[src/rtl/mc_controller_v2_if.sv]
// Control bus between the multicycle controller and the accumulator datapath.
// The master drives the datapath strobes and the slave returns opcode, flag and memory handshake.
interface mc_controller_v2_if #(
  parameter int ACW  = 2,
  parameter int ALUW = 3
);
  logic [3:0]      opcode;
  logic            flag_z;
  logic            mem_ready;
  logic            resume;
  logic            pc_write;
  logic            pc_data_sel;
  logic            mem_addr_sel;
  logic            mem_read;
  logic            mem_write;
  logic            ir_write1;
  logic            ir_write2;
  logic            di_write;
  logic            ac_read;
  logic            ac_write;
  logic [ACW-1:0]  ac_addr_sel;
  logic [1:0]      ac_data_sel;
  logic            alu_b_sel;
  logic [ALUW-1:0] alu_cmd;
  logic            flag_en;
  logic            halted;
  logic            err;
  logic [4:0]      state;

  modport master (
    input  opcode, flag_z, mem_ready, resume,
    output pc_write, pc_data_sel, mem_addr_sel, mem_read, mem_write,
           ir_write1, ir_write2, di_write, ac_read, ac_write,
           ac_addr_sel, ac_data_sel, alu_b_sel, alu_cmd, flag_en,
           halted, err, state
  );

  modport slave (
    output opcode, flag_z, mem_ready, resume,
    input  pc_write, pc_data_sel, mem_addr_sel, mem_read, mem_write,
           ir_write1, ir_write2, di_write, ac_read, ac_write,
           ac_addr_sel, ac_data_sel, alu_b_sel, alu_cmd, flag_en,
           halted, err, state
  );
endinterface

[src/rtl/mc_controller_v2.sv]
// Multicycle control FSM for the accumulator CPU: opcode decode, datapath strobes,
// memory ready/wait handshake with timeout trap, conditional jump, HALT/resume and sticky error.
module mc_controller_v2 #(
  parameter int ACW     = 2,
  parameter int ALUW    = 3,
  parameter int TW      = 4,
  parameter int TIMEOUT = 15
) (
  input  logic             clk,
  input  logic             rst,
  mc_controller_v2_if.master bus
);

  typedef enum logic [4:0] {
    S_RST   = 5'd0,
    S_F1    = 5'd1,
    S_DEC   = 5'd2,
    S_FADDR = 5'd3,
    S_LDA1  = 5'd4,
    S_LDA2  = 5'd5,
    S_STA1  = 5'd6,
    S_STA2  = 5'd7,
    S_MEMA  = 5'd8,
    S_EXA   = 5'd9,
    S_WBA   = 5'd10,
    S_ACC   = 5'd11,
    S_MVR   = 5'd12,
    S_EXR   = 5'd13,
    S_WBR   = 5'd14,
    S_LDI   = 5'd15,
    S_JMP   = 5'd16,
    S_JZ    = 5'd17,
    S_HALT  = 5'd18,
    S_ERR   = 5'd19
  } state_t;

  state_t          cur;
  state_t          nxt;
  logic [TW-1:0]   wait_cnt;
  logic            mem_state;
  logic            timed_out;

  logic            pc_write;
  logic            pc_data_sel;
  logic            mem_addr_sel;
  logic            mem_read;
  logic            mem_write;
  logic            ir_write1;
  logic            ir_write2;
  logic            di_write;
  logic            ac_read;
  logic            ac_write;
  logic [ACW-1:0]  ac_addr_sel;
  logic [1:0]      ac_data_sel;
  logic            alu_b_sel;
  logic [ALUW-1:0] alu_cmd;
  logic            flag_en;
  logic            halted;
  logic            err;

  assign mem_state = (cur == S_F1) || (cur == S_FADDR) || (cur == S_LDA1) ||
                     (cur == S_STA2) || (cur == S_MEMA);

  // A state that already waited TIMEOUT cycles and is still not ready traps.
  assign timed_out = (TIMEOUT != 0) && (wait_cnt == TW'(TIMEOUT)) && !bus.mem_ready;

  always_ff @(posedge clk or negedge rst) begin
    if (!rst) begin
      cur      <= S_RST;
      wait_cnt <= '0;
    end else begin
      cur <= nxt;
      if (nxt != cur)
        wait_cnt <= '0;
      else if (mem_state && !bus.mem_ready)
        wait_cnt <= wait_cnt + TW'(1);
    end
  end

  always_comb begin
    nxt = cur;
    unique case (cur)
      S_RST:   nxt = S_F1;
      S_F1: begin
        if (bus.mem_ready)  nxt = S_DEC;
        else if (timed_out) nxt = S_ERR;
      end
      S_DEC: begin
        casez (bus.opcode)
          4'b0???: nxt = S_FADDR;
          4'b10??: nxt = S_ACC;
          4'b1100: nxt = S_LDI;
          4'b1101: nxt = S_JZ;
          4'b1110: nxt = S_JMP;
          default: nxt = S_HALT;
        endcase
      end
      S_FADDR: begin
        if (bus.mem_ready) begin
          case (bus.opcode[2:1])
            2'b00:   nxt = S_LDA1;
            2'b01:   nxt = S_STA1;
            default: nxt = S_MEMA;
          endcase
        end else if (timed_out) begin
          nxt = S_ERR;
        end
      end
      S_LDA1: begin
        if (bus.mem_ready)  nxt = S_LDA2;
        else if (timed_out) nxt = S_ERR;
      end
      S_LDA2:  nxt = S_F1;
      S_STA1:  nxt = S_STA2;
      S_STA2: begin
        if (bus.mem_ready)  nxt = S_F1;
        else if (timed_out) nxt = S_ERR;
      end
      S_MEMA: begin
        if (bus.mem_ready)  nxt = S_EXA;
        else if (timed_out) nxt = S_ERR;
      end
      S_EXA:   nxt = S_WBA;
      S_WBA:   nxt = S_F1;
      S_ACC:   nxt = (bus.opcode[1:0] == 2'b00) ? S_MVR : S_EXR;
      S_MVR:   nxt = S_F1;
      S_EXR:   nxt = S_WBR;
      S_WBR:   nxt = S_F1;
      S_LDI:   nxt = S_F1;
      S_JMP:   nxt = S_F1;
      S_JZ:    nxt = S_F1;
      S_HALT:  if (bus.resume) nxt = S_F1;
      S_ERR:   nxt = S_ERR;
      default: nxt = S_ERR;
    endcase
  end

  always_comb begin
    pc_write     = 1'b0;
    pc_data_sel  = 1'b0;
    mem_addr_sel = 1'b0;
    mem_read     = 1'b0;
    mem_write    = 1'b0;
    ir_write1    = 1'b0;
    ir_write2    = 1'b0;
    di_write     = 1'b0;
    ac_read      = 1'b0;
    ac_write     = 1'b0;
    ac_addr_sel  = '0;
    ac_data_sel  = 2'd0;
    alu_b_sel    = 1'b0;
    alu_cmd      = '0;
    flag_en      = 1'b0;
    halted       = 1'b0;
    err          = 1'b0;
    unique case (cur)
      S_F1: begin
        mem_read  = 1'b1;
        pc_write  = bus.mem_ready;
        ir_write1 = bus.mem_ready;
      end
      S_FADDR: begin
        mem_read  = 1'b1;
        pc_write  = bus.mem_ready;
        ir_write2 = bus.mem_ready;
      end
      S_LDA1: begin
        mem_addr_sel = 1'b1;
        mem_read     = 1'b1;
      end
      S_LDA2: begin
        ac_write    = 1'b1;
        ac_data_sel = 2'd0;
        ac_addr_sel = ACW'(0);
      end
      S_STA1: begin
        ac_read     = 1'b1;
        ac_addr_sel = ACW'(0);
      end
      S_STA2: begin
        mem_addr_sel = 1'b1;
        mem_write    = 1'b1;
      end
      S_MEMA: begin
        mem_addr_sel = 1'b1;
        mem_read     = 1'b1;
        ac_read      = 1'b1;
        ac_addr_sel  = ACW'(0);
      end
      S_EXA: begin
        alu_b_sel = 1'b1;
        alu_cmd   = bus.opcode[1] ? ALUW'(1) : ALUW'(0);
        flag_en   = 1'b1;
      end
      S_WBA: begin
        ac_write    = 1'b1;
        ac_data_sel = 2'd1;
        ac_addr_sel = ACW'(0);
      end
      S_ACC: begin
        ac_read     = 1'b1;
        ac_addr_sel = ACW'(1);
      end
      S_MVR: begin
        ac_write    = 1'b1;
        ac_addr_sel = ACW'(2);
        ac_data_sel = 2'd2;
      end
      S_EXR: begin
        alu_b_sel   = 1'b0;
        ac_read     = 1'b1;
        ac_addr_sel = ACW'(2);
        // 1001/1010/1011 map onto ADD/AND/OR
        alu_cmd     = ALUW'(bus.opcode[1:0]) - ALUW'(1);
        flag_en     = 1'b1;
      end
      S_WBR: begin
        ac_write    = 1'b1;
        ac_addr_sel = ACW'(2);
        ac_data_sel = 2'd1;
      end
      S_LDI:   di_write = 1'b1;
      S_JMP: begin
        pc_data_sel = 1'b1;
        pc_write    = 1'b1;
      end
      S_JZ: begin
        pc_data_sel = 1'b1;
        pc_write    = bus.flag_z;
      end
      S_HALT:  halted = 1'b1;
      S_ERR:   err    = 1'b1;
      default: ;
    endcase
  end

  assign bus.pc_write     = pc_write;
  assign bus.pc_data_sel  = pc_data_sel;
  assign bus.mem_addr_sel = mem_addr_sel;
  assign bus.mem_read     = mem_read;
  assign bus.mem_write    = mem_write;
  assign bus.ir_write1    = ir_write1;
  assign bus.ir_write2    = ir_write2;
  assign bus.di_write     = di_write;
  assign bus.ac_read      = ac_read;
  assign bus.ac_write     = ac_write;
  assign bus.ac_addr_sel  = ac_addr_sel;
  assign bus.ac_data_sel  = ac_data_sel;
  assign bus.alu_b_sel    = alu_b_sel;
  assign bus.alu_cmd      = alu_cmd;
  assign bus.flag_en      = flag_en;
  assign bus.halted       = halted;
  assign bus.err          = err;
  assign bus.state        = cur;

endmodule
[src/flat_wrapper.sv]
// flat-port wrapper written by rule: the top's interface ports become plain ports
module mc_controller_v2_flat 
#(
  parameter int ACW     = 2,
  parameter int ALUW    = 3,
  parameter int TW      = 4,
  parameter int TIMEOUT = 15
)
  (clk, rst, bus_opcode, bus_flag_z, bus_mem_ready, bus_resume, bus_pc_write, bus_pc_data_sel, bus_mem_addr_sel, bus_mem_read, bus_mem_write, bus_ir_write1, bus_ir_write2, bus_di_write, bus_ac_read, bus_ac_write, bus_ac_addr_sel, bus_ac_data_sel, bus_alu_b_sel, bus_alu_cmd, bus_flag_en, bus_halted, bus_err, bus_state);
  mc_controller_v2_if #(.ACW(ACW), .ALUW(ALUW)) bus_i ();
  input  logic clk;
  input  logic rst;
  input wire logic [$bits(bus_i.opcode)-1:0] bus_opcode;
  input wire logic [$bits(bus_i.flag_z)-1:0] bus_flag_z;
  input wire logic [$bits(bus_i.mem_ready)-1:0] bus_mem_ready;
  input wire logic [$bits(bus_i.resume)-1:0] bus_resume;
  output wire logic [$bits(bus_i.pc_write)-1:0] bus_pc_write;
  output wire logic [$bits(bus_i.pc_data_sel)-1:0] bus_pc_data_sel;
  output wire logic [$bits(bus_i.mem_addr_sel)-1:0] bus_mem_addr_sel;
  output wire logic [$bits(bus_i.mem_read)-1:0] bus_mem_read;
  output wire logic [$bits(bus_i.mem_write)-1:0] bus_mem_write;
  output wire logic [$bits(bus_i.ir_write1)-1:0] bus_ir_write1;
  output wire logic [$bits(bus_i.ir_write2)-1:0] bus_ir_write2;
  output wire logic [$bits(bus_i.di_write)-1:0] bus_di_write;
  output wire logic [$bits(bus_i.ac_read)-1:0] bus_ac_read;
  output wire logic [$bits(bus_i.ac_write)-1:0] bus_ac_write;
  output wire logic [$bits(bus_i.ac_addr_sel)-1:0] bus_ac_addr_sel;
  output wire logic [$bits(bus_i.ac_data_sel)-1:0] bus_ac_data_sel;
  output wire logic [$bits(bus_i.alu_b_sel)-1:0] bus_alu_b_sel;
  output wire logic [$bits(bus_i.alu_cmd)-1:0] bus_alu_cmd;
  output wire logic [$bits(bus_i.flag_en)-1:0] bus_flag_en;
  output wire logic [$bits(bus_i.halted)-1:0] bus_halted;
  output wire logic [$bits(bus_i.err)-1:0] bus_err;
  output wire logic [$bits(bus_i.state)-1:0] bus_state;
  assign bus_i.opcode = bus_opcode;
  assign bus_i.flag_z = bus_flag_z;
  assign bus_i.mem_ready = bus_mem_ready;
  assign bus_i.resume = bus_resume;
  assign bus_pc_write = bus_i.pc_write;
  assign bus_pc_data_sel = bus_i.pc_data_sel;
  assign bus_mem_addr_sel = bus_i.mem_addr_sel;
  assign bus_mem_read = bus_i.mem_read;
  assign bus_mem_write = bus_i.mem_write;
  assign bus_ir_write1 = bus_i.ir_write1;
  assign bus_ir_write2 = bus_i.ir_write2;
  assign bus_di_write = bus_i.di_write;
  assign bus_ac_read = bus_i.ac_read;
  assign bus_ac_write = bus_i.ac_write;
  assign bus_ac_addr_sel = bus_i.ac_addr_sel;
  assign bus_ac_data_sel = bus_i.ac_data_sel;
  assign bus_alu_b_sel = bus_i.alu_b_sel;
  assign bus_alu_cmd = bus_i.alu_cmd;
  assign bus_flag_en = bus_i.flag_en;
  assign bus_halted = bus_i.halted;
  assign bus_err = bus_i.err;
  assign bus_state = bus_i.state;
  mc_controller_v2 #(.ACW(ACW), .ALUW(ALUW), .TW(TW), .TIMEOUT(TIMEOUT)) u_core (.clk(clk), .rst(rst), .bus(bus_i));
endmodule
[config.mk]
export PLATFORM = ihp-sg13g2
export DESIGN_NAME = mc_controller_v2_flat
export DESIGN_NICKNAME = d
export VERILOG_FILES = /design/src/rtl/mc_controller_v2_if.sv /design/src/rtl/mc_controller_v2.sv /design/src/flat_wrapper.sv
export SDC_FILE = /design/constraint.sdc
export NUM_CORES = 1
export LEC_CHECK = 0
export ABC_AREA = 1
export BUFFER_PORTS_ARGS = -buffer_cell sg13g2_buf_2
export CAP_MARGIN = 10
export CORE_AREA = 25 25 88 91
export DETAILED_ROUTE_END_ITERATION = 10
export DIE_AREA = 0 0 113 116
export GPL_TIMING_DRIVEN = 0
export PLACE_DENSITY = 0.83
export RECOVER_POWER = 100
export SLEW_MARGIN = 20
export SYNTH_ARGS = -nofsm -noshare
export SYNTH_HDL_FRONTEND = slang
export SYNTH_SLANG_ARGS = --single-unit
[constraint.sdc]
create_clock -name clk -period 2.8 [get_ports clk]
set_input_delay 0.56 -clock clk [delete_from_list [all_inputs] [get_ports clk]]
set_output_delay 0.56 -clock clk [all_outputs]
set_load 0.005 [all_outputs]
* Word-level counts from Yosys, hierarchy flattened
Cells that the tools add are included.
** Storage, ports and cells
- Register bits after elaboration :: 9
- Input bits :: 9
** Operators by class
- Add/subtract/negate cells :: 2
- Eq/ne operators :: 26
- Multiplexer cells :: 31
- Bitwise gates (word level) :: 1
- Reductions and logical operators :: 21
** Operators with widths (number)
- $pmux W5 S12 :: 1
- $eq A5 B4 Y1 const B :: 8
- $mux W5 :: 7
- $pmux W5 S5 :: 1
- $eq A5 B3 Y1 const B :: 4
- $eq A5 B5 Y1 const B :: 4
- $eq A4 B4 Y1 const B :: 4
- $mux W1 :: 15
- $reduce_or A4 Y1 :: 3
- $eq A5 B2 Y1 const B :: 2
- $mux W4 :: 2
- $pmux W2 S2 :: 2
- $pmux W4 S2 :: 1
- $reduce_or A2 Y1 :: 4
- $reduce_or A8 Y1 :: 1
- $pmux W3 S2 :: 1
- $reduce_or A3 Y1 :: 2
- $eq A5 B1 Y1 const B :: 1
- $logic_not A5 Y1 :: 1
- $ne A5 B5 Y1 :: 1
- $add A4 B1 Y4 const B :: 1
- $logic_not A2 Y1 :: 2
- $logic_or A1 B1 Y1 :: 4
- $pmux W1 S3 :: 1
- other kinds (7) :: 8

* Logic depth before layout (Yosys ltp)
Gate-level depths: netlist of run 1.
- Depth in word-level cells :: 8
- Gate-level depth with buffers :: 13
- Mapped depth without buffers :: 12

* Worst setup path before layout of run 1
OpenSTA, ideal clock, no wires.
- Path kind :: input-to-output
- Start :: input bus_mem_ready
- End :: output bus_ir_write1
- Arrival :: 0.807 ns
- Required time :: 2.240 ns
- Slack :: 1.433 ns
- Stages :: 2
- Cell sequence :: nand3_1 > nor2_1
** On the way
- Cells in the longest elaborated chain, start to end :: 1
** Ends and longest elaborated chain
- start: declaration :: RTL line flat_wrapper.sv:15 : input wire logic [$bits(bus_i.mem_ready)-1:0] bus_mem_ready;
- $mux W1 :: RTL line mc_controller_v2.sv:156 : unique case (cur)
- end: declaration :: RTL line flat_wrapper.sv:22 : output wire logic [$bits(bus_i.ir_write1)-1:0] bus_ir_write1;
No other way between the ends.

* Worst setup path after layout of run 1
- Start :: register u_core.cur[1], in the netlist u_core.bus.state[1]
- End :: output bus_ac_read
** On the way
- Cells in the longest elaborated chain, start to end :: 3
- Elaborated cells on any way between the ends :: 6
** Ends and longest elaborated chain
- start: declaration :: RTL line mc_controller_v2.sv:37 : state_t cur;
- start signal: assignment :: RTL line mc_controller_v2.sv:72 : cur <= nxt;
- $eq A5 B3 Y1 or $eq A5 B4 Y1 (tied branches) :: RTL line mc_controller_v2.sv:156
- $reduce_or A4 Y1 (no line) *
- $mux W1 * :: RTL line mc_controller_v2.sv:156
- end: declaration :: RTL line flat_wrapper.sv:25 : output wire logic [$bits(bus_i.ac_read)-1:0] bus_ac_read;
Mark *: on every way between the ends. The rest lies on a longest branch, timed or not.

==> flow_metrics.env, run 1 <==
export IMPL_status="finished, final reports clean"
export IMPL_critical_path_max_stage_delay_ns=0.20
export IMPL_antenna_found_initial=0
export IMPL_yosys_warnings=1
export IMPL_cts_sinks=9
export IMPL_worst_r2r_cell_count=13
export IMPL_path_class="register to output port"
export IMPL_setup_viol=0
export IMPL_cts_repair_resized=0
export IMPL_worstHoldPathCells=2
export IMPL_period_share=0.663
export IMPL_synth_cell_type_count=21
export IMPL_die_area_sq_um=13100
export IMPL_post_place_cells=212
export IMPL_wl_metal3_um=1970
export IMPL_drtIter0Drc=95
export IMPL_regArea_sq_um=441
export IMPL_start_util=0.454
export IMPL_hp_class="register to register"
export IMPL_final_common_cell="nand2_1"
export IMPL_syn_instance_count=175
export IMPL_drive_above_1_share=0.102
export IMPL_rsz0062_at_grt="no"
export IMPL_final_nets=226
export IMPL_worst_ep_required_time_ns=2.24
export IMPL_cp_max_fo=8
export IMPL_ant_nets=0
export IMPL_max_freq_mhz=539
export IMPL_tap_cells=0
export IMPL_ys_ff_latch=9
export IMPL_cts_setup_buffers=0
export IMPL_syn_nets=184
export IMPL_worstPathArrival_ns=1.30
export IMPL_diodes=0
export IMPL_critical_path_slowest_cell="dfrbpq_1"
export IMPL_grt_overflow_total=0
export IMPL_leakage_nw=121
export IMPL_reg2reg_slack_ns=1.21
export IMPL_std_cell_rows=17
export IMPL_finalNonFillerCells=216
export IMPL_routed_wl_um=4320
export IMPL_setup_tns_ns=0
export IMPL_fillers=283
export IMPL_min_period_ns=1.86
export IMPL_place_hpwl_um=3700
export IMPL_area_growth_pct=14.8
export IMPL_fin_area_sq_um=2090
export IMPL_maxSlewHeadroom=0.891
export IMPL_drt_metal2_wl_um=2240
export IMPL_ys_flop_type="dfrbpq_1"
export IMPL_place_congestion=0.509
export IMPL_worstPathCellList="buf_1 > buf_1 > nand2_1 > nor2b_1 > nand2_1 > nand2_1 > nor2_1 > nand2b_1 > buf_1"
export IMPL_cts_made_buffers=3
export IMPL_tightest_slew_ns=0.273
export IMPL_grt_use_total=0.0487
export IMPL_clk_pin_slew_ns=0.05
export IMPL_multi_input_area_sq_um=1200
export IMPL_skew_ns=0.00729
export IMPL_report_power_total_w=0.000824
export IMPL_fin_ws_ns=0.944
export IMPL_fp_dieW_um=113
export IMPL_port_buffers=34
export IMPL_routed_via_count=1166
export IMPL_clockRootBuffer="buf_2"
export IMPL_power_density_nw_per_um2=395
export IMPL_syn_area_sq_um=1820
export IMPL_wl_metal4_um=107
export IMPL_core_area_sq_um=4010
export IMPL_cts_buffer_depth=2
export IMPL_pre_cts_slack_ns=1.12
export IMPL_wl_per_cell_um=20.0
export IMPL_cts_tree="built"
export IMPL_htreeDepth=1
export IMPL_fanout_violations=0
export IMPL_start_kind="register"
export IMPL_maxCapViolations=0
export IMPL_grt_max_degree=9
export IMPL_most_common_layout_cells="nand2_1 (49), nor2_1 (33), buf_1 (27)"
export IMPL_hold_viol=0
export IMPL_syn_area_per_cell_sq_um=10.4
export IMPL_maxSlewViolCount=0
export IMPL_vias_per_cell=5.40
export IMPL_firstDrtPassIters=4
export IMPL_drc=0
export IMPL_peakVddDrop_v=0.00328
export IMPL_die_height_um=116
export IMPL_clk_latency_ns=0.15
export IMPL_place_area_sq_um=2150
export IMPL_grt_pass1_wl_um=7440
export IMPL_hold_buffers=0
export IMPL_grt_pass1_vias=1246
export IMPL_critPathCaptureType="output port"
export IMPL_boundaryPins=35
export IMPL_yosysSeqAreaShare=0.242
-- cells by family after synthesis --
| logic type | after synthesis | share of synthesized area |
|---|---|---|
| and+or+nand+nor | 125 | 0.568 |
| buffers and inverters | 22 | 0.0788 |
| xor gates and xnor gates | 4 | 0.0319 |
| DFF | 9 | 0.242 |
| AOI/OAI and AO/OA | 15 | 0.0787 |
-- where the power goes --
group | total, W | internal, W | switching (W)
clock network | 0.0000483 | 0.0000223 | 0.0000259
logic | 0.000501 | 0.000166 | 0.000335
registers | 0.000275 | 0.000239 | 0.0000360
-- routing by layer --
layer | track usage | share of wire | up-vias
Metal1 | - | - | 639
Metal2 | 0.121 | 0.52 | 509
Metal3 | 0.0781 | 0.46 | 18
Metal4 | 0 | 0.025 | 0
Metal5 | 0 | 0 | -
-- state kept, by name (all words and copies together), names as in the netlist --
register	cells
u_core.bus.state	5
u_core.wait_cnt	4
-- synth_stat cells (3+ instances only) --
cell	count	area (sq um)
o21ai_1	8	72.6
dfrbpq_1	9	441
nand2b_1	3	27.2
inv_2	3	21.8
nand2_1	46	334
nor2b_1	9	81.6
inv_1	18	98.0
nor2_2	7	76.2
xnor2_1	3	43.5
nor2_1	29	210
nor3_1	8	72.6
nand3_1	14	127
nand4_1	3	32.7
nand2_2	4	43.5
a21oi_1	5	45.4
-- critical path, delay by kind of cell, from the launching register on --
| family | cells | cell delay [ns] |
|---|---|---|
| buffers and inverters | 3 | 0.36 |
| DFF | 1 | 0.20 |
| and+or+nand+nor | 6 | 0.58 |
-- stage by stage --
| step | hold slack [ns] | util |
|---|---|---|
| 6_report | 0.379 | 0.521 |
| 5_1_grt | 0.404 | 0.521 |
| 4_1_cts | 0.379 | 0.544 |
| 3_5_place_dp | 0.357 | 0.536 |
| 3_3_place_gp | 0.358 | 0.531 |
| 2_1_floorplan | 0.336 | - |
-- path summary, 6_finish.rpt --
check                                                from                             end
setup / recovery            u_core.bus.state[1]$_DFF_PN0_                     bus_ac_read
hold / removal             u_core.wait_cnt[0]$_DFFE_PN0P_  u_core.wait_cnt[0]$_DFFE_PN0P_
setup reg to reg            u_core.bus.state[1]$_DFF_PN0_  u_core.wait_cnt[0]$_DFFE_PN0P_
hold reg to reg            u_core.wait_cnt[0]$_DFFE_PN0P_  u_core.wait_cnt[0]$_DFFE_PN0P_
max in group asynchronous                             rst   u_core.bus.state[0]$_DFF_PN0_
min in group asynchronous                             rst  u_core.wait_cnt[0]$_DFFE_PN0P_
-- cell type report --
cell class,instances,share of cell area
buffer,1,0.00348
clock buffer,3,0.0130
clock inverter,1,0.00261
inverter,21,0.0573
multi-input combinational,144,0.574
sequential,9,0.211
timing repair buffer,37,0.138
(Power assumes the default switching activity.)
==> run 2, diff against run 1 <==
Settings changed: PLACE_DENSITY 0.83 to 0.86.
Clock period 2.8 ns to 1.6 ns, I/O delays scaled along.
==> flow_metrics.env, run 2 (same netlist as run 1, synthesis figures left out) <==
export IMPL_critical_path_slowest_cell="dfrbpq_1"
export IMPL_worstPathCellList="buf_2 > inv_2 > nor2_1 > nand3_1 > buf_2 > nor2_1 > buf_2"
export IMPL_clk_pin_slew_ns=0.05
export IMPL_drive_above_1_share=0.248
export IMPL_regArea_sq_um=441
export IMPL_path_class="register to output port"
export IMPL_grt_overflow_total=0
export IMPL_firstDrtPassIters=4
export IMPL_antenna_found_initial=0
export IMPL_start_kind="register"
export IMPL_post_place_cells=212
export IMPL_hp_class="input port to asynchronous set/reset pin"
export IMPL_maxSlewHeadroom=0.915
export IMPL_maxCapViolations=0
export IMPL_diodes=0
export IMPL_vias_per_cell=5.54
export IMPL_finalNonFillerCells=218
export IMPL_tightest_slew_ns=0.213
export IMPL_area_growth_pct=20.6
export IMPL_core_area_sq_um=4010
export IMPL_most_common_layout_cells="nand2_1 (46), buf_2 (35), nor2_1 (29)"
export IMPL_grt_max_degree=9
export IMPL_die_area_sq_um=13100
export IMPL_clockRootBuffer="buf_2"
export IMPL_wl_per_cell_um=20.5
export IMPL_fillers=269
export IMPL_hold_buffers=0
export IMPL_largest_reg_flops=5
export IMPL_multi_input_area_sq_um=1240
export IMPL_cts_made_buffers=3
export IMPL_fin_area_sq_um=2200
export IMPL_fp_dieW_um=113
export IMPL_place_area_sq_um=2150
export IMPL_final_common_cell="nand2_1"
export IMPL_grt_pass1_vias=1208
export IMPL_ant_nets=0
export IMPL_leakage_nw=118
export IMPL_wl_metal3_um=2010
export IMPL_fin_ws_ns=0.109
export IMPL_routed_via_count=1208
export IMPL_fanout_violations=0
export IMPL_clk_latency_ns=0.15
export IMPL_grt_use_total=0.0479
export IMPL_htreeDepth=1
export IMPL_worstPathArrival_ns=1.17
export IMPL_wl_metal4_um=64
export IMPL_crit_buf_inv=4
export IMPL_start_util=0.454
export IMPL_peakVddDrop_v=0.00627
export IMPL_worst_ep_required_time_ns=1.28
export IMPL_drt_metal2_wl_um=2400
export IMPL_final_nets=228
export IMPL_cp_max_fo=8
export IMPL_drc=0
export IMPL_maxSlewViolCount=0
export IMPL_std_cell_rows=17
export IMPL_critPathCaptureType="output port"
export IMPL_tap_cells=0
export IMPL_setup_viol=0
export IMPL_hold_viol=0
export IMPL_min_period_ns=1.49
export IMPL_power_density_nw_per_um2=704
export IMPL_cts_buffer_depth=2
export IMPL_port_buffers=34
export IMPL_report_power_total_w=0.00155
export IMPL_critical_path_max_stage_delay_ns=0.20
export IMPL_max_freq_mhz=670
export IMPL_path_delay_family="buffers and inverters"
export IMPL_status="finished, final reports clean"
export IMPL_routed_wl_um=4470
export IMPL_boundaryPins=35
export IMPL_cts_sinks=9
export IMPL_place_hpwl_um=3790
export IMPL_skew_ns=0.00158
export IMPL_drtIter0Drc=97
export IMPL_die_height_um=116
export IMPL_cts_tree="built"
export IMPL_critPathMostFrequentCell="buf_2"
export IMPL_grt_pass1_wl_um=7320
export IMPL_pre_cts_slack_ns=0.157
export IMPL_place_congestion=0.514
export IMPL_period_share=0.932
-- run 2: changes by cell type in the layout (fill, tap and decap cells not counted), moves of 3 or more --
cell,change
nand2_2,+3
nand2_1,-3
buf_1,-20
nor2_2,+4
nor2_1,-4
buf_2,+21
-- run 2: final cells by class --
class                      count  share of cell area
inverter                      21              0.0554
clock inverter                 1             0.00248
clock buffer                   3              0.0124
multi-input combinational    144               0.563
buffer                         1              0.0107
timing repair buffer          39               0.155
sequential                     9               0.201
-- run 2: routing by layer --
layer | up-vias | part of all wire | track usage
Metal1 | 647 | - | -
Metal2 | 538 | 0.54 | 0.121
Metal3 | 23 | 0.45 | 0.0750
Metal4 | 0 | 0.014 | 0
Metal5 | - | 0 | 0
-- run 2: timing repair --
action,in CTS,in global routing
setup buffers,0,2
setup endpoints to repair,0,11
resized for setup,0,4
-- run 2: final timing paths --
path | startpoint | to | slack [ns] | cells past startpoint
min in group clk | u_core.wait_cnt[0]$_DFFE_PN0P_ | u_core.wait_cnt[0]$_DFFE_PN0P_ | 0.37 | 2
min reg2reg | u_core.wait_cnt[0]$_DFFE_PN0P_ | u_core.wait_cnt[0]$_DFFE_PN0P_ | 0.37 | 2
min | rst | u_core.wait_cnt[0]$_DFFE_PN0P_ | 0.34 | 1
max | u_core.bus.state[0]$_DFF_PN0_ | bus_ir_write2 | 0.11 | 7
max in group asynchronous | rst | u_core.wait_cnt[3]$_DFFE_PN0P_ | 0.99 | 2
max reg2reg | u_core.bus.state[0]$_DFF_PN0_ | u_core.wait_cnt[2]$_DFFE_PN0P_ | 0.14 | 12
-- run 2: where the power goes --
| group | switching (W) | total, W | internal (W) |
|---|---|---|---|
| registers | 0.0000681 | 0.000486 | 0.000418 |
| logic | 0.000616 | 0.000976 | 0.000360 |
| clock network | 0.0000440 | 0.0000831 | 0.0000390 |
-- run 2: metrics by stage --
stage / hold slack, ns / TNS (ns) / utilization
after floorplan: 0.336 / 0 / -
after global placement: 0.357 / 0 / 0.531
after detailed placement: 0.360 / 0 / 0.536
after CTS: 0.329 / 0 / 0.544
after global routing: 0.332 / -0.00614 / 0.548
final: 0.339 / 0 / 0.548
==> run 3, diff against run 2 <==
Settings changed: GPL_TIMING_DRIVEN 0 to not set.
==> flow_metrics.env, run 3 (same netlist as run 1, synthesis figures left out) <==
export IMPL_final_nets=225
export IMPL_diodes=0
export IMPL_grt_overflow_total=0
export IMPL_place_area_sq_um=2130
export IMPL_p_int_w=0.000777
export IMPL_reg2reg_slack_ns=0.21
export IMPL_grt_max_degree=9
export IMPL_drtIter0Drc=101
export IMPL_cts_tree="built"
export IMPL_start_util=0.454
export IMPL_boundaryPins=35
export IMPL_path_class="register to output port"
export IMPL_wl_per_cell_um=20.6
export IMPL_setup_tns_ns=0
export IMPL_tightest_slew_ns=0.221
export IMPL_hold_buffers=0
export IMPL_final_common_cell="nand2_1"
export IMPL_routed_via_count=1195
export IMPL_antenna_found_initial=0
export IMPL_place_hpwl_um=3780
export IMPL_cts_buffer_depth=2
export IMPL_fanout_violations=0
export IMPL_start_kind="register"
export IMPL_rsz0062_at_grt="no"
export IMPL_worst_ep_required_time_ns=1.28
export IMPL_maxCapViolations=0
export IMPL_leakage_nw=118
export IMPL_peakVddDrop_v=0.00342
export IMPL_most_common_layout_cells="nand2_1 (46), nor2_1 (30), buf_2 (27)"
export IMPL_cp_max_fo=8
export IMPL_power_density_nw_per_um2=695
export IMPL_routed_wl_um=4440
export IMPL_die_height_um=116
export IMPL_finalNonFillerCells=215
export IMPL_critical_path_slowest_cell="dfrbpq_1"
export IMPL_skew_ns=0.0127
export IMPL_worstPathCellList="buf_1 > nor2_2 > nand2_2 > nor2_1 > inv_2 > o21ai_1 > buf_1"
export IMPL_tap_cells=0
export IMPL_drive_above_1_share=0.214
export IMPL_hold_viol=0
export IMPL_fp_dieW_um=113
export IMPL_grt_pass1_vias=1198
export IMPL_fin_area_sq_um=2140
export IMPL_power_frac_seq=0.342
export IMPL_largest_reg_flops=5
export IMPL_core_area_sq_um=4010
export IMPL_port_buffers=34
export IMPL_cts_sinks=9
export IMPL_cts_setup_buffers=0
export IMPL_post_place_cells=211
export IMPL_firstDrtPassIters=4
export IMPL_die_area_sq_um=13100
export IMPL_min_period_ns=1.44
export IMPL_critPathCaptureType="output port"
export IMPL_grt_pass1_wl_um=7350
export IMPL_htreeDepth=1
export IMPL_clockRootBuffer="buf_2"
export IMPL_ant_nets=0
export IMPL_swShare=0.478
export IMPL_clk_pin_slew_ns=0.07
export IMPL_critPathMostFrequentCell="buf_1"
export IMPL_area_growth_pct=17.6
export IMPL_cts_made_buffers=3
export IMPL_maxSlewHeadroom=0.912
export IMPL_clk_latency_ns=0.17
export IMPL_std_cell_rows=17
export IMPL_max_freq_mhz=695
export IMPL_clock_power_share=0.062
export IMPL_cts_repair_resized=0
export IMPL_grt_use_total=0.0499
export IMPL_hp_class="register to register"
export IMPL_period_share=0.899
export IMPL_place_congestion=0.511
export IMPL_setup_viol=0
export IMPL_maxSlewViolCount=0
export IMPL_vias_per_cell=5.56
export IMPL_combPwrFrac=0.596
export IMPL_drc=0
export IMPL_critical_path_max_stage_delay_ns=0.23
export IMPL_worstPathArrival_ns=1.12
export IMPL_switchingPower_w=0.000710
export IMPL_status="finished, final reports clean"
## run 3: cell types whose count changed in the layout (fill, tap and decap cells not counted), sizes merged
cell	before	now
buf	43	40
## run 3: per-layer routing
metal / routed length [um] / share of wire / up-vias / global-route usage
Metal1: - / - / 638 / -
Metal3: 2040 / 0.46 / 23 / 0.0809
Metal5: 0 / 0 / - / 0
Metal4: 101 / 0.023 / 0 / 0
Metal2: 2290 / 0.52 / 534 / 0.122
## run 3: path summary, 6_finish.rpt
path                                           startpoint                        endpoint  depth (start not counted)
setup / recovery            u_core.bus.state[1]$_DFF_PN0_                  bus_alu_cmd[0]                          7
min in group asynchronous                             rst   u_core.bus.state[4]$_DFF_PN0_                          1
hold reg to reg            u_core.wait_cnt[2]$_DFFE_PN0P_  u_core.wait_cnt[2]$_DFFE_PN0P_                          2
setup reg to reg            u_core.bus.state[2]$_DFF_PN0_  u_core.wait_cnt[0]$_DFFE_PN0P_                          9
max in group asynchronous                             rst  u_core.wait_cnt[0]$_DFFE_PN0P_                          2
hold / removal             u_core.wait_cnt[2]$_DFFE_PN0P_  u_core.wait_cnt[2]$_DFFE_PN0P_                          2
## run 3: layout make-up
class | count | area, sq um
inverter | 21 | 122
timing repair buffer | 37 | 312
sequential | 9 | 446
multi-input combinational | 144 | 1230
fill | 283 | 1870
clock inverter | 1 | 5.44
clock buffer | 3 | 27.2
## run 3: through the flow
step                hold WS [ns]  worst slack, ns  total power, W  utilization
finish                     0.367            0.161         0.00149        0.534
global route               0.371           0.0238         0.00164        0.534
CTS                        0.334           0.0487         0.00151        0.538
detailed placement         0.356            0.234         0.00142        0.530
global placement           0.359            0.274         0.00140        0.530
floorplan                  0.336            0.491         0.00112            -
## run 3: worst max-delay path, delay by kind of cell (launching register included)
kind                   cells  cell delay [ns]
AOI/OAI and AO/OA          1             0.08
buffers and inverters      3             0.33
DFF                        1             0.23
and+or+nand+nor            3             0.31
## run 3: power groups by stage
stage,combinational [W],clock [W],sequential (W)
finish,0.000886,0.0000918,0.000509
global route,0.00102,0.000105,0.000518
CTS,0.000914,0.0000958,0.000499
detailed placement,0.000910,0,0.000506
floorplan,0.000632,0,0.000491
global placement,0.000899,0,0.000503
